[src/rtl/coin_sequencer.sv]
// coin_sequencer: front end between the raw coin-slot sensors and the
// vending_machine FSM. Rising edges on the slot sensors are queued in a small
// FIFO, highest denomination first when several arrive together. Queued coins
// are replayed to the vending FSM as one-hot single-cycle pulses, each followed
// by an idle cycle. After a dispense the block holds vend_busy, then pays out
// change as discrete unit pulses.
//
// state     | meaning
// ----------+-------------------------------------------------------------
// S_IDLE    | waiting for a queued coin; pops the FIFO head into cur_coin
// S_ISSUE   | registers the one-hot coin pulse for the following cycle
// S_GAP     | coin pulse visible; samples d/r from the vending FSM
// S_HOLD    | vend_busy high while the hold timer counts down
// S_CHG_ON  | change_pulse high for one unit coin
// S_CHG_OFF | change_pulse low; more change pending or back to idle
module coin_sequencer #(
  parameter int FIFO_DEPTH  = 4,
  parameter int ADDR_W      = 2,
  parameter int VEND_CYCLES = 3
) (
  input  logic       clk,
  input  logic       reset,
  input  logic [2:0] slot_in,
  input  logic       d,
  input  logic [2:0] r,
  output logic       one,
  output logic       two,
  output logic       five,
  output logic       vend_busy,
  output logic       change_pulse,
  output logic       fifo_full,
  output logic       coin_reject
);

  // Hold timer must represent VEND_CYCLES-1; keep at least one bit.
  localparam int HOLD_W = (VEND_CYCLES > 2) ? $clog2(VEND_CYCLES) : 1;

  localparam logic [1:0] CODE_ONE  = 2'b01;
  localparam logic [1:0] CODE_TWO  = 2'b10;
  localparam logic [1:0] CODE_FIVE = 2'b11;

  typedef enum logic [2:0] {
    S_IDLE,
    S_ISSUE,
    S_GAP,
    S_HOLD,
    S_CHG_ON,
    S_CHG_OFF
  } state_t;

  // Slot capture
  logic [2:0]        r_slot_prev;
  logic              r_armed;
  logic [2:0]        r_pending;
  logic              r_coin_reject;

  // Coin queue
  logic [1:0]        r_fifo [FIFO_DEPTH];
  logic [ADDR_W-1:0] r_wr_ptr;
  logic [ADDR_W-1:0] r_rd_ptr;
  logic [ADDR_W:0]   r_count;

  // Replay FSM
  state_t            r_state;
  logic [1:0]        r_cur_coin;
  logic [2:0]        r_change_cnt;
  logic [HOLD_W-1:0] r_hold_cnt;
  logic              r_one;
  logic              r_two;
  logic              r_five;
  logic              r_vend_busy;
  logic              r_change_pulse;

  logic [2:0]        w_edge;
  logic [2:0]        w_req;
  logic [2:0]        w_req_rest;
  logic [1:0]        w_wr_code;
  logic              w_full;
  logic              w_empty;
  logic              w_pop;
  logic              w_push;
  logic              w_merge_loss;

  // r_armed gates edge detection for the first cycle after reset so that
  // sensors already high while in reset are not mistaken for new coins.
  assign w_edge       = slot_in & ~r_slot_prev & {3{r_armed}};
  assign w_req        = r_pending | w_edge;
  assign w_merge_loss = |(w_edge & r_pending);
  assign w_full       = (r_count == (ADDR_W+1)'(FIFO_DEPTH));
  assign w_empty      = (r_count == '0);
  assign w_pop        = (r_state == S_IDLE) && !w_empty;
  // A full queue still accepts a write in the same cycle the FSM pops it.
  assign w_push       = (w_req != 3'b000) && (!w_full || w_pop);

  // Pick the highest denomination from the request set; the rest stays pending.
  always_comb begin
    w_wr_code  = 2'b00;
    w_req_rest = w_req;
    if (w_req[2]) begin
      w_wr_code     = CODE_FIVE;
      w_req_rest[2] = 1'b0;
    end else if (w_req[1]) begin
      w_wr_code     = CODE_TWO;
      w_req_rest[1] = 1'b0;
    end else if (w_req[0]) begin
      w_wr_code     = CODE_ONE;
      w_req_rest[0] = 1'b0;
    end
  end

  // Sensor history, pending coins and the coin-lost pulse.
  always_ff @(posedge clk or posedge reset) begin
    if (reset) begin
      r_slot_prev   <= 3'b000;
      r_armed       <= 1'b0;
      r_pending     <= 3'b000;
      r_coin_reject <= 1'b0;
    end else begin
      r_slot_prev   <= slot_in;
      r_armed       <= 1'b1;
      r_pending     <= w_push ? w_req_rest : w_req;
      r_coin_reject <= w_merge_loss;
    end
  end

  // Queue storage.
  always_ff @(posedge clk or posedge reset) begin
    if (reset) begin
      for (int i = 0; i < FIFO_DEPTH; i++) begin
        r_fifo[i] <= 2'b00;
      end
    end else if (w_push) begin
      r_fifo[r_wr_ptr] <= w_wr_code;
    end
  end

  // Queue pointers and occupancy; pointers wrap naturally at FIFO_DEPTH.
  always_ff @(posedge clk or posedge reset) begin
    if (reset) begin
      r_wr_ptr <= '0;
      r_rd_ptr <= '0;
      r_count  <= '0;
    end else begin
      if (w_push) begin
        r_wr_ptr <= r_wr_ptr + ADDR_W'(1);
      end
      if (w_pop) begin
        r_rd_ptr <= r_rd_ptr + ADDR_W'(1);
      end
      case ({w_push, w_pop})
        2'b10:   r_count <= r_count + (ADDR_W+1)'(1);
        2'b01:   r_count <= r_count - (ADDR_W+1)'(1);
        default: r_count <= r_count;
      endcase
    end
  end

  // Replay FSM with registered coin, busy and change outputs.
  always_ff @(posedge clk or posedge reset) begin
    if (reset) begin
      r_state        <= S_IDLE;
      r_cur_coin     <= 2'b00;
      r_change_cnt   <= 3'd0;
      r_hold_cnt     <= '0;
      r_one          <= 1'b0;
      r_two          <= 1'b0;
      r_five         <= 1'b0;
      r_vend_busy    <= 1'b0;
      r_change_pulse <= 1'b0;
    end else begin
      case (r_state)
        S_IDLE: begin
          if (w_pop) begin
            r_cur_coin <= r_fifo[r_rd_ptr];
            r_state    <= S_ISSUE;
          end
        end
        S_ISSUE: begin
          r_one   <= (r_cur_coin == CODE_ONE);
          r_two   <= (r_cur_coin == CODE_TWO);
          r_five  <= (r_cur_coin == CODE_FIVE);
          r_state <= S_GAP;
        end
        S_GAP: begin
          r_one  <= 1'b0;
          r_two  <= 1'b0;
          r_five <= 1'b0;
          if (d) begin
            r_change_cnt <= r;
            r_hold_cnt   <= HOLD_W'(VEND_CYCLES - 1);
            r_vend_busy  <= 1'b1;
            r_state      <= S_HOLD;
          end else begin
            r_state <= S_IDLE;
          end
        end
        S_HOLD: begin
          if (r_hold_cnt == '0) begin
            r_vend_busy <= 1'b0;
            if (r_change_cnt != 3'd0) begin
              r_change_pulse <= 1'b1;
              r_state        <= S_CHG_ON;
            end else begin
              r_state <= S_IDLE;
            end
          end else begin
            r_hold_cnt <= r_hold_cnt - HOLD_W'(1);
          end
        end
        S_CHG_ON: begin
          r_change_pulse <= 1'b0;
          r_change_cnt   <= r_change_cnt - 3'd1;
          r_state        <= S_CHG_OFF;
        end
        S_CHG_OFF: begin
          if (r_change_cnt != 3'd0) begin
            r_change_pulse <= 1'b1;
            r_state        <= S_CHG_ON;
          end else begin
            r_state <= S_IDLE;
          end
        end
        default: begin
          r_one          <= 1'b0;
          r_two          <= 1'b0;
          r_five         <= 1'b0;
          r_vend_busy    <= 1'b0;
          r_change_pulse <= 1'b0;
          r_state        <= S_IDLE;
        end
      endcase
    end
  end

  assign one          = r_one;
  assign two          = r_two;
  assign five         = r_five;
  assign vend_busy    = r_vend_busy;
  assign change_pulse = r_change_pulse;
  assign coin_reject  = r_coin_reject;
  assign fifo_full    = w_full;

endmodule

[config.mk]
export PLATFORM = ihp-sg13g2
export DESIGN_NAME = coin_sequencer
export DESIGN_NICKNAME = d
export VERILOG_FILES = /design/src/rtl/coin_sequencer.sv
export SDC_FILE = /design/constraint.sdc
export NUM_CORES = 1
export LEC_CHECK = 0
export CAP_MARGIN = 10
export CORE_ASPECT_RATIO = 1.4
export CORE_MARGIN = 24
export CORE_UTILIZATION = 45
export DETAILED_ROUTE_END_ITERATION = 8
export DONT_BUFFER_PORTS = 1
export PLACE_DENSITY_LB_ADDON = 0.08
export SETUP_SLACK_MARGIN = 0.02
export SLEW_MARGIN = 25
export SYNTH_ARGS = -nofsm -noshare
export SYNTH_HDL_FRONTEND = slang
export SYNTH_SLANG_ARGS = --single-unit
[constraint.sdc]
create_clock -name clk -period 1.3 [get_ports clk]
set_input_delay 0.065 -clock clk [delete_from_list [all_inputs] [get_ports clk]]
set_output_delay 0.065 -clock clk [all_outputs]
set_load 0.005 [all_outputs]
; ---- Yosys cells after proc, flatten, opt, wreduce, memory -nomap -nowiden
; Index checks and enable logic that the tools add are counted.
[word_totals]
ff_bits = 38
latchBits = 0
ramBits = 0
romBits = 0
inputBits = 9
out_inout_bits = 7
elab_cells = 109
memories = 0
[classes]
addsub = 6
n_mul = 0
div = 0
n_lt_le_gt_ge = 3
eq_ne = 15
shifts = 0
muxes = 32
bitwise_logic = 9
reduce_logical = 24
[ops]
columns = operator, count
row1 = two-way mux 2 bit, 9
row2 = case mux 3 bit (6 select lines), 1
row3 = two-way mux 3 bit, 5
row4 = case mux 3 bit (2 select lines), 2
row5 = AND 3 bit, 3
row6 = "equality test 3 bit, second input constant", 3
row7 = bitwise mux 8 bit, 1
row8 = "!= test 2 bit, second input constant", 4
row9 = AND reduction 2 bit, 4
row10 = OR reduction 4 bit, 2
row11 = "equality test 2 bit, second input constant", 3
row12 = "equality test 3 x 2 -> 1 bit, second input constant", 2
row13 = ">= comparator 3 bit, second input constant", 2
row14 = logical NOT 3 bit, 2
row15 = two-way mux 1 bit, 6
row16 = NOT 2 -> 3 bit, 2
row17 = case mux 1 bit (2 select lines), 3
row18 = case mux 1 bit (3 select lines), 2
row19 = AND reduction 3 bit, 2
row20 = nonzero test 2 bit, 3
row21 = nonzero test 3 bit, 2
row22 = OR reduction 3 bit, 2
row23 = "subtractor 3 x 1 -> 3 bit, second input constant", 2
row24 = "adder 2 x 1 -> 2 bit, second input constant", 2
row25 = other kinds (15), 20

; ---- Longest topological paths before layout
; Gate-level depths: netlist (run 1).
[depth]
depth_word = 8
mapped_depth = 6

; ---- Worst setup path before layout (run 1)
; No wires, ideal clock.
[synth_path]
kind = reg2reg
from = register r_state[1]
to = register r_fifo[0] in the netlist's numbering
setup_ns = 0.118
t_arrival_ns = 0.896
path_slack_ns = 0.286
stages_incl_launch_ff = 7
path_buffers = 2
cell_sequence = dfrbpq_1 -> buf_8 -> nor3_2 -> nand3b_1 -> buf_8 -> nand4_1 -> mux2_1
[synth_between]
elab_chain_len = 4
[synth_rtl]
columns = item, line
row1 = from (decl), 64  ; state_t r_state;
row2 = from (signal assigned), 161  ; r_state <= S_IDLE;
row3 = from (signal assigned), 175  ; r_state <= S_ISSUE;
row4 = from (signal assigned), 182  ; r_state <= S_GAP;
row5 = logical NOT 3 bit, 91  ; assign w_pop = (r_state == S_IDLE) && !w_empty;
row6 = logical AND 1 bit, 91
row7 = logical OR 1 bit, 93  ; assign w_push = (w_req != 3'b000) && (!w_full || w_pop);
row8 = logical AND 1 bit, 93
row9 = "to (signal, indexed assignment)", 133  ; r_fifo[r_wr_ptr] <= w_wr_code;
row10 = to (decl), 58  ; logic [1:0] r_fifo [FIFO_DEPTH];
; No other way between the ends.
; A chain may end at the register's enable or synchronous reset.

; ---- Final worst setup path (run 1)
[layout_path]
from = register r_pending[1]
to = register r_count[2]
[layout_between]
elab_chain_len = 5
elab_cells_between_ends = 7
[layout_rtl]
columns = item, line
row1 = from (decl), 54  ; logic [2:0] r_pending;
row2 = from (signal assigned), 121  ; r_pending <= w_push ? w_req_rest : w_req;
row3 = OR 3 bit *, 87  ; assign w_req = r_pending | w_edge;
row4 = nonzero test 3 bit *, 93
row5 = logical AND 1 bit *, 93
row6 = equality test 2 x 1 -> 1 bit / equality test 2 bit (equally long branches), 150  ; case ({w_push, w_pop})
row7 = case mux 3 bit (2 select lines) / nonzero test 2 bit (equally long branches), -
row8 = to (signal assigned), 151  ; 2'b10: r_count <= r_count + (ADDR_W+1)'(1);
row9 = to (signal assigned), 152  ; 2'b01: r_count <= r_count - (ADDR_W+1)'(1);
row10 = to (signal assigned), 153  ; default: r_count <= r_count;
row11 = to (decl), 61  ; logic [ADDR_W:0] r_count;
; Mark *: on every way between the ends. The rest lies on a longest branch, timed or not.

==> flow_metrics.tcl, run 1 <==
set metrics [dict create \
    status "finished, final reports clean" \
    fin_skew_ns 0.00552 \
    synth.top_cell.area_share_pct 54.9 \
    synth_nets 189 \
    finalSetupViolations 0 \
    ctsResizeCount 0 \
    n_fill_cell 398 \
    worstReg2RegStart "r_pending[1]" \
    holdPathStages 3 \
    max-vdd-ir-drop_mv 7.43 \
    maxSlewHeadroom_pct 90.0 \
    finalInstanceArea_mm2 0.00367 \
    io_pins 16 \
    numCtsBuffers 9 \
    first_pass_iters 4 \
    tap_cells 0 \
    die_h_um 151 \
    critPathLaunch "r_pending[1]" \
    reg2reg_depth 5 \
    seqCellArea_mm2 0.00186 \
    drt_wl_total_um 5230 \
    grt_pass1_wl_um 8680 \
    grt_pass1_vias 1359 \
    holdWs_ns 0.0188 \
    syn_to_final_growth_pct 8.18 \
    clk_latency_ns 0.23 \
    min-delay-start "d" \
    fmax_ghz 0.875 \
    synth_seq_cells 38 \
    row_count 26 \
    drive_above_1_share_pct 4.83 \
    max_cap_violations 0 \
    postRouteAntennaNets 0 \
    clockRootBuffer "buf_4" \
    dieArea_mm2 0.0183 \
    grtUsageTotal_pct 4.51 \
    seq_area_frac_synth_pct 54.9 \
    end_kind "flop" \
    rsz0062_at_grt "false" \
    power.total_uw 4050 \
    metal3_wirelength_um 1900 \
    postCtsSetupBuffers 0 \
    tritoncts "done" \
    ys_warn_count 1 \
    placed_cell_area_mm2 0.00343 \
    synth.area.top_cells "dfrbpq_1 55%, mux2_1 7.0%, nor2b_1 3.7%" \
    dr_wl_metal4_um 194 \
    p_leak_uw 0.238 \
    vias 1363 \
    fin_crit_ns 1.14 \
    r2r-end "r_count[2]" \
    syn_avg_cell_area_um2 18.8 \
    drv_fanout 0 \
    regToRegSetupSlack_ns 0.16 \
    worstPathMaxFanout 8 \
    post-dp-hpwl_um 4020 \
    wire_per_inst_um 25.3 \
    synth_cells 180 \
    multiInputGateArea_mm2 0.00140 \
    dr.first_iter.drc_count 88 \
    synth_cell_types 27 \
    hold_viol_final 0 \
    initial_utilization_pct 47.3 \
    htree_levels 3 \
    hp-class "primary input to flop" \
    min_to "r_hold_cnt[0]" \
    antenna_found_initial 0 \
    metal2_length_um 3120 \
    final_cell_mix "38 x dfrbpq_1, 16 x buf_1, 14 x nor2b_1" \
    die_width_um 121 \
    core_area_mm2 0.00717 \
    period_share_pct 87.9 \
    fin_nets 216 \
    required_ns 1.40 \
    diodes 0 \
    clk_path_buf_depth 2 \
    synth_top_area_cell "dfrbpq_1" \
    slew_viol_final 0 \
    crit_type "flop to flop" \
    drcViolationCount 0 \
    grt_max_degree 9 \
    tns_ns 0 \
    max_slew.worst_pin.slew_ns 0.250 \
    final_common_cell "dfrbpq_1" \
    viasPerCell 6.58 \
    clkSinkCount 38 \
    routabilityCongestion 0.450 \
    start_kind "flop" \
    final_util_pct 51.2 \
    cp.arrival_ns 1.24 \
    grt_overflow 0 \
    port-buffer-count 0 \
    syn_area_mm2 0.00339 \
    power.density_mw_per_mm2 1100 \
    clkTransAtPathRegs_ns 0.04 \
]
## cell families (layout without fill, tap and decap cells)
logic type	after synthesis	count (layout)	synth area share (%)
compound gates	31	31	8.92
xor+xnor	6	6	2.57
buf+inv	15	42	3.74
flops	38	38	54.9
mux	15	15	9.20
other cells	1	1	0.214
simple gates	74	74	20.5
## routing by layer
metal   up-vias  part of all wire [%]  global-route usage [%]
Metal1      720                     -                       -
Metal3       42                    36                    5.96
Metal2      597                    60                    12.8
Metal4        4                   3.7                   0.157
Metal5        -                  0.42                       0
## flip-flops by register name (all words and copies together) (netlist names), 2 cells and up
signal        cells
r_rd_ptr          2
r_cur_coin        2
r_pending         3
r_fifo            8
r_wr_ptr          2
r_change_cnt      3
r_hold_cnt        2
r_slot_prev       3
r_state           3
r_count           3
## final cells by class
| type | instances | area share (%) |
|---|---|---|
| flip-flops and latches | 38 | 50.7 |
| multi-input cells | 126 | 38.1 |
| repair buffers | 22 | 5.83 |
| clock buffers | 9 | 3.56 |
| inverters | 9 | 1.33 |
| clock inverters | 2 | 0.297 |
| tie cells | 1 | 0.198 |
## metrics by stage
step	std cells	worst slack, ns
after floorplan	180	0.286
after global placement	190	0.208
after detailed placement	190	0.159
after CTS	207	0.147
after global routing	207	0.0613
final	207	0.157
## how the worst max path moves through the flow
stage / to / cells after the start
after floorplan: r_fifo[0] / 6
after global placement: r_count[0] / 5
after detailed placement: r_count[2] / 5
after CTS: r_count[2] / 5
after global routing: r_count[2] / 5
final: r_count[2] / 5
## where the power goes
| part | total [uW] | internal (uW) | switching, uW |
|---|---|---|---|
| sequential | 2430 | 2190 | 245 |
| clock | 519 | 258 | 261 |
| combinational | 1100 | 587 | 514 |
| total | 4050 | 3040 | 1020 |
## synth_stat cells
library cell,count
mux4_1,2
a21oi_1,10
inv_1,9
or3_1,2
and3_1,2
tiehi,1
a22oi_1,6
buf_2,1
nand2_1,7
o21ai_1,13
nor2_1,10
xnor2_1,6
nand3_1,6
buf_8,2
nand4_1,7
nor2b_1,14
nor3_1,3
or2_1,1
nor3_2,1
mux2_1,13
and2_1,2
dfrbpq_1,38
a221oi_1,2
nand3b_1,5
buf_1,3
nor4_1,1
nand2b_1,13
## critical path, stage by stage, from the launching register on
cell,delay (ns)
dfrbpq_1,0.20
nor3_1,0.11
nand4_1,0.26
buf_1,0.20
o21ai_1,0.15
a221oi_1,0.10
## repair_timing
item                                   in CTS  in global routing
setup endpoints to repair                   0                  0
endpoints found under the hold margin       7                  0
hold buffers                                6                  0
Power figures use the tool's default switching activity.
==> inputs of run 2 (changes only) <==
- CORE_ASPECT_RATIO: 1.4 -> unset
==> run 2 against run 1 <==
Count of clock-buffer cells in the layout is the same. Global-route usage decreased by 0.22 points. Worst setup slack got worse by 0.0021 ns. Total power grew 0.11%. Final area unchanged. Die area fell by 0.65%. Worst hold slack gained 0.0077 ns. Largest cell class unchanged.
==> flow_metrics.tcl, run 2 (synthesis gave the netlist of run 1 again) <==
set metrics [dict create \
    hp-class "primary input to flop" \
    fmax_ghz 0.873 \
    grt_pass1_wl_um 8520 \
    die_h_um 135 \
    critPathLaunch "r_pending[1]" \
    viasPerCell 6.52 \
    final_cell_mix "38 x dfrbpq_1, 16 x buf_1, 14 x nor2b_1" \
    p_leak_uw 0.239 \
    post-dp-hpwl_um 3850 \
    critPathMaxStageDelay_ns 0.25 \
    dieArea_mm2 0.0182 \
    worstPathMaxFanout 8 \
    worstReg2RegStart "r_pending[1]" \
    routabilityCongestion 0.499 \
    dr.first_iter.drc_count 88 \
    p_sw_uw 1020 \
    max_slew.worst_pin.slew_ns 0.244 \
    clock_power_share_pct 12.7 \
    period_share_pct 88.1 \
    grt_max_degree 9 \
    max_cap_violations 0 \
    htree_levels 3 \
    hold_buffers 6 \
    clkSinkCount 38 \
    drt_wl_total_um 5210 \
    fin_nets 216 \
    wire_per_inst_um 25.2 \
    status "finished, final reports clean" \
    final_util_pct 51.1 \
    crit_chain "nor3_1, nand4_1, buf_1, buf_1, a21oi_1, a22oi_1" \
    clk_path_buf_depth 2 \
    core_area_mm2 0.00719 \
    grt_overflow 0 \
    swShare_pct 25.2 \
    syn_to_final_growth_pct 8.18 \
    clockRootBuffer "buf_4" \
    start_kind "flop" \
    tns_ns 0 \
    row_count 22 \
    fin_skew_ns 0.00648 \
    postCtsSetupBuffers 0 \
    maxSlewHeadroom_pct 90.3 \
    drive_above_1_share_pct 4.83 \
    dr_wl_metal4_um 126 \
    finalSetupViolations 0 \
    io_pins 16 \
    hold_viol_final 0 \
    required_ns 1.40 \
    drcViolationCount 0 \
    n_fill_cell 396 \
    largest_reg_flops 8 \
    tap_cells 0 \
    power.internal_uw 3030 \
    crit_type "flop to flop" \
    top_register "r_fifo" \
    max-vdd-ir-drop_mv 6.85 \
    metal2_length_um 2730 \
    min-delay-start "d" \
    p_comb_share_pct 26.7 \
    slew_viol_final 0 \
    cp.arrival_ns 1.24 \
    grtUsageTotal_pct 4.29 \
    vias 1349 \
    ctsResizeCount 0 \
    diodes 0 \
    end_kind "flop" \
    first_pass_iters 4 \
    power.density_mw_per_mm2 1110 \
    die_width_um 135 \
    numCtsBuffers 9 \
    port-buffer-count 0 \
    grt_pass1_vias 1401 \
    drv_fanout 0 \
    tritoncts "done" \
    path_common_cell "buf_1" \
    clk_latency_ns 0.22 \
    slowest_stage "nand4_1" \
    final_common_cell "dfrbpq_1" \
    seqPwrFrac_pct 60.5 \
    fin_crit_ns 1.15 \
    antenna_found_initial 0 \
    rsz0062_at_grt "false" \
    postRouteAntennaNets 0 \
    initial_utilization_pct 47.2 \
    clkTransAtPathRegs_ns 0.04 \
    metal3_wirelength_um 2360 \
]
run 2: cell counts in the layout (fill, tap and decap cells not counted):
No cell type changed its count.
run 2: per-stage QoR:
step	total power, uW	setup WS [ns]	instance area (um2)	cells	hold WS, ns
detailed placement	3550	0.167	3430	190	0.0982
global route	4300	0.0576	3670	207	0.0136
global placement	3510	0.210	3430	190	0.0979
CTS	4080	0.158	3670	207	0.0127
floorplan	3320	0.286	3390	180	0.0972
finish	4060	0.155	3670	207	0.0265
run 2: final timing paths:
| path | slack (ns) | endpoint | cells after the start |
|---|---|---|---|
| worst min register to register | 0.30 | coin_reject | 2 |
| min in group asynchronous | 0.23 | r_rd_ptr[0] | 2 |
| worst max register to register | 0.15 | r_count[1] | 6 |
| worst min-delay path | 0.03 | r_hold_cnt[0] | 3 |
| worst max-delay path | 0.15 | r_count[1] | 6 |
| max in group asynchronous | 0.94 | r_state[2] | 2 |
run 2: cell type report:
type | instances | area, um2 | area share (%)
multi-input cells | 126 | 1400 | 38.1
repair buffers | 22 | 214 | 5.83
clock buffers | 9 | 131 | 3.56
inverters | 9 | 49.0 | 1.33
tie cells | 1 | 7.26 | 0.198
clock inverters | 2 | 10.9 | 0.297
flip-flops and latches | 38 | 1860 | 50.7
run 2: layer usage:
metal	part of all wire [%]	track usage, %	vias up
Metal5	0	0	-
Metal4	2.4	0.0775	0
Metal3	45	6.83	22
Metal2	52	10.7	608
Metal1	-	-	719
run 2: worst max-delay path: cells and delay by family, from the launching register on:
family | cells | cell delay (ns)
AND/OR/NAND/NOR | 2 | 0.36
buffers and inverters | 2 | 0.31
flip-flops | 1 | 0.20
AO/OA/AOI/OAI | 2 | 0.16
run 2: power by group through the flow:
stage	combinational, uW	clock, uW	sequential [uW]
3_3_place_gp	1040	0	2460
4_1_cts	1080	530	2460
5_1_grt	1220	578	2500
3_5_place_dp	1070	0	2480
6_report	1090	516	2460
2_1_floorplan	934	0	2380
==> inputs of run 3 (changes only) <==
- CORE_ASPECT_RATIO: unset -> 0.5
- CORE_UTILIZATION: 45 -> 38
==> run 3 against run 2 <==
Worst setup slack got worse by 0.017 ns. Critical path depth down 1. Critical endpoint is now r_count[0]. Count of clock-buffer cells in the layout is the same.
==> flow_metrics.tcl, run 3 (synthesis gave the netlist of run 1 again) <==
set metrics [dict create \
    max_slew.worst_pin.slew_ns 0.283 \
    dieArea_mm2 0.0209 \
    clk_path_buf_depth 2 \
    tritoncts "done" \
    worstReg2RegStart "r_pending[1]" \
    grt_max_degree 9 \
    ctsResizeCount 0 \
    end_kind "flop" \
    drv_fanout 0 \
    finalSetupViolations 0 \
    critPathLaunch "r_pending[1]" \
    numCtsBuffers 9 \
    start_kind "flop" \
    required_ns 1.40 \
    clk_latency_ns 0.23 \
    row_count 17 \
    postRouteAntennaNets 0 \
    clkSinkCount 38 \
    status "finished, final reports clean" \
    maxSlewHeadroom_pct 88.7 \
    post-dp-hpwl_um 3930 \
    grt_pass1_wl_um 8630 \
    io_pins 16 \
    tns_ns 0 \
    cp.arrival_ns 1.27 \
    hp-class "primary input to flop" \
    grt_use_metal2_pct 9.05 \
    worstPathMaxFanout 8 \
    grt.busiest_layer "Metal2" \
    final_common_cell "dfrbpq_1" \
    viasPerCell 6.23 \
    grt_overflow 0 \
    min-delay-start "d" \
    setup_ws_ns 0.138 \
    hold_viol_final 0 \
    use_metal4_pct 0 \
    antenna_found_initial 0 \
    fin_crit_ns 1.16 \
    initial_utilization_pct 39.6 \
    syn_to_final_growth_pct 8.82 \
    power.density_mw_per_mm2 1100 \
    crit_family "simple AND/OR/NAND/NOR gates" \
    max-vdd-ir-drop_mv 12.3 \
    grt_pass1_vias 1354 \
    wire_per_inst_um 24.4 \
    drt_wl_total_um 5130 \
    crit_chain "nor3_1, nand4_1, buf_1, mux2_1, xnor2_1" \
    clockRootBuffer "buf_4" \
    period_share_pct 89.4 \
    path_buf_inv 1 \
    core_area_mm2 0.00857 \
    p_leak_uw 0.323 \
    drive_above_1_share_pct 4.76 \
    port-buffer-count 0 \
    n_fill_cell 518 \
    die_h_um 115 \
    critPathMaxStageDelay_ns 0.28 \
    regToRegSetupSlack_ns 0.14 \
    htree_levels 3 \
    final_cell_mix "38 x dfrbpq_1, 19 x buf_1, 14 x nor2b_1" \
    clkTransAtPathRegs_ns 0.04 \
    slew_viol_final 0 \
    tap_cells 0 \
    slowest_stage "nand4_1" \
    top_register "r_fifo" \
    routabilityCongestion 0.478 \
    vias 1309 \
    largest_reg_flops 8 \
    fin_skew_ns 0.00556 \
    fin_nets 219 \
    fmax_ghz 0.861 \
    drcViolationCount 0 \
    max_cap_violations 0 \
    dp_slack_ns 0.159 \
    dr.first_iter.drc_count 103 \
    crit_type "flop to flop" \
    grtUsageTotal_pct 3.76 \
    diodes 0 \
    holdWs_ns 0.0168 \
    die_width_um 182 \
    first_pass_iters 4 \
    metal3_usage_pct 6.36 \
    rsz0062_at_grt "false" \
]
[run 3: worst min-delay path, delay by kind of cell]
family	cells	cell delay, ns
and+or+nand+nor	1	0.02
AOI/OAI and AO/OA	2	0.12
[run 3: routing by layer]
| metal | up-vias | wire length (um) |
|---|---|---|
| Metal4 | 2 | 16 |
| Metal2 | 575 | 2700 |
| Metal5 | - | 14 |
| Metal1 | 722 | - |
| Metal3 | 10 | 2400 |
[run 3: cell type report]
type	count	area, um2	share of cell area, %
sequential	38	1860	50.4
multi-input combinational	126	1400	37.8
timing repair buffer	25	236	6.39
clock buffer	9	131	3.54
inverter	9	49.0	1.33
clock inverter	2	10.9	0.295
tie	1	7.26	0.197
[run 3: final timing paths]
path	end	cells past startpoint
setup / recovery	r_count[0]	5
hold / removal	r_hold_cnt[0]	3
setup reg to reg	r_count[0]	5
hold reg to reg	coin_reject	2
max in group asynchronous	r_count[2]	3
min in group asynchronous	r_fifo[1]	1
[run 3: repair_timing]
| action | in CTS | in global routing |
|---|---|---|
| hold endpoints to repair | 7 | 0 |
| setup buffers | 0 | 0 |
| endpoints found under the setup margin | 0 | 0 |
| hold buffers | 6 | 0 |
[run 3: report_power, final]
part / total [uW] / internal, uW / switching (uW)
Combinational: 1080 / 594 / 489
Sequential: 2450 / 2190 / 257
Clock: 523 / 258 / 265
Total: 4050 / 3040 / 1010
[run 3: through the flow]
step	util (%)	total power (uW)	instances	instance area (um2)
4_1_cts	43.1	4090	210	3690
3_5_place_dp	40.3	3550	193	3450
3_3_place_gp	40.3	3540	193	3450
2_1_floorplan	-	3320	180	3390
6_report	43.1	4050	210	3690
5_1_grt	43.1	4320	210	3690
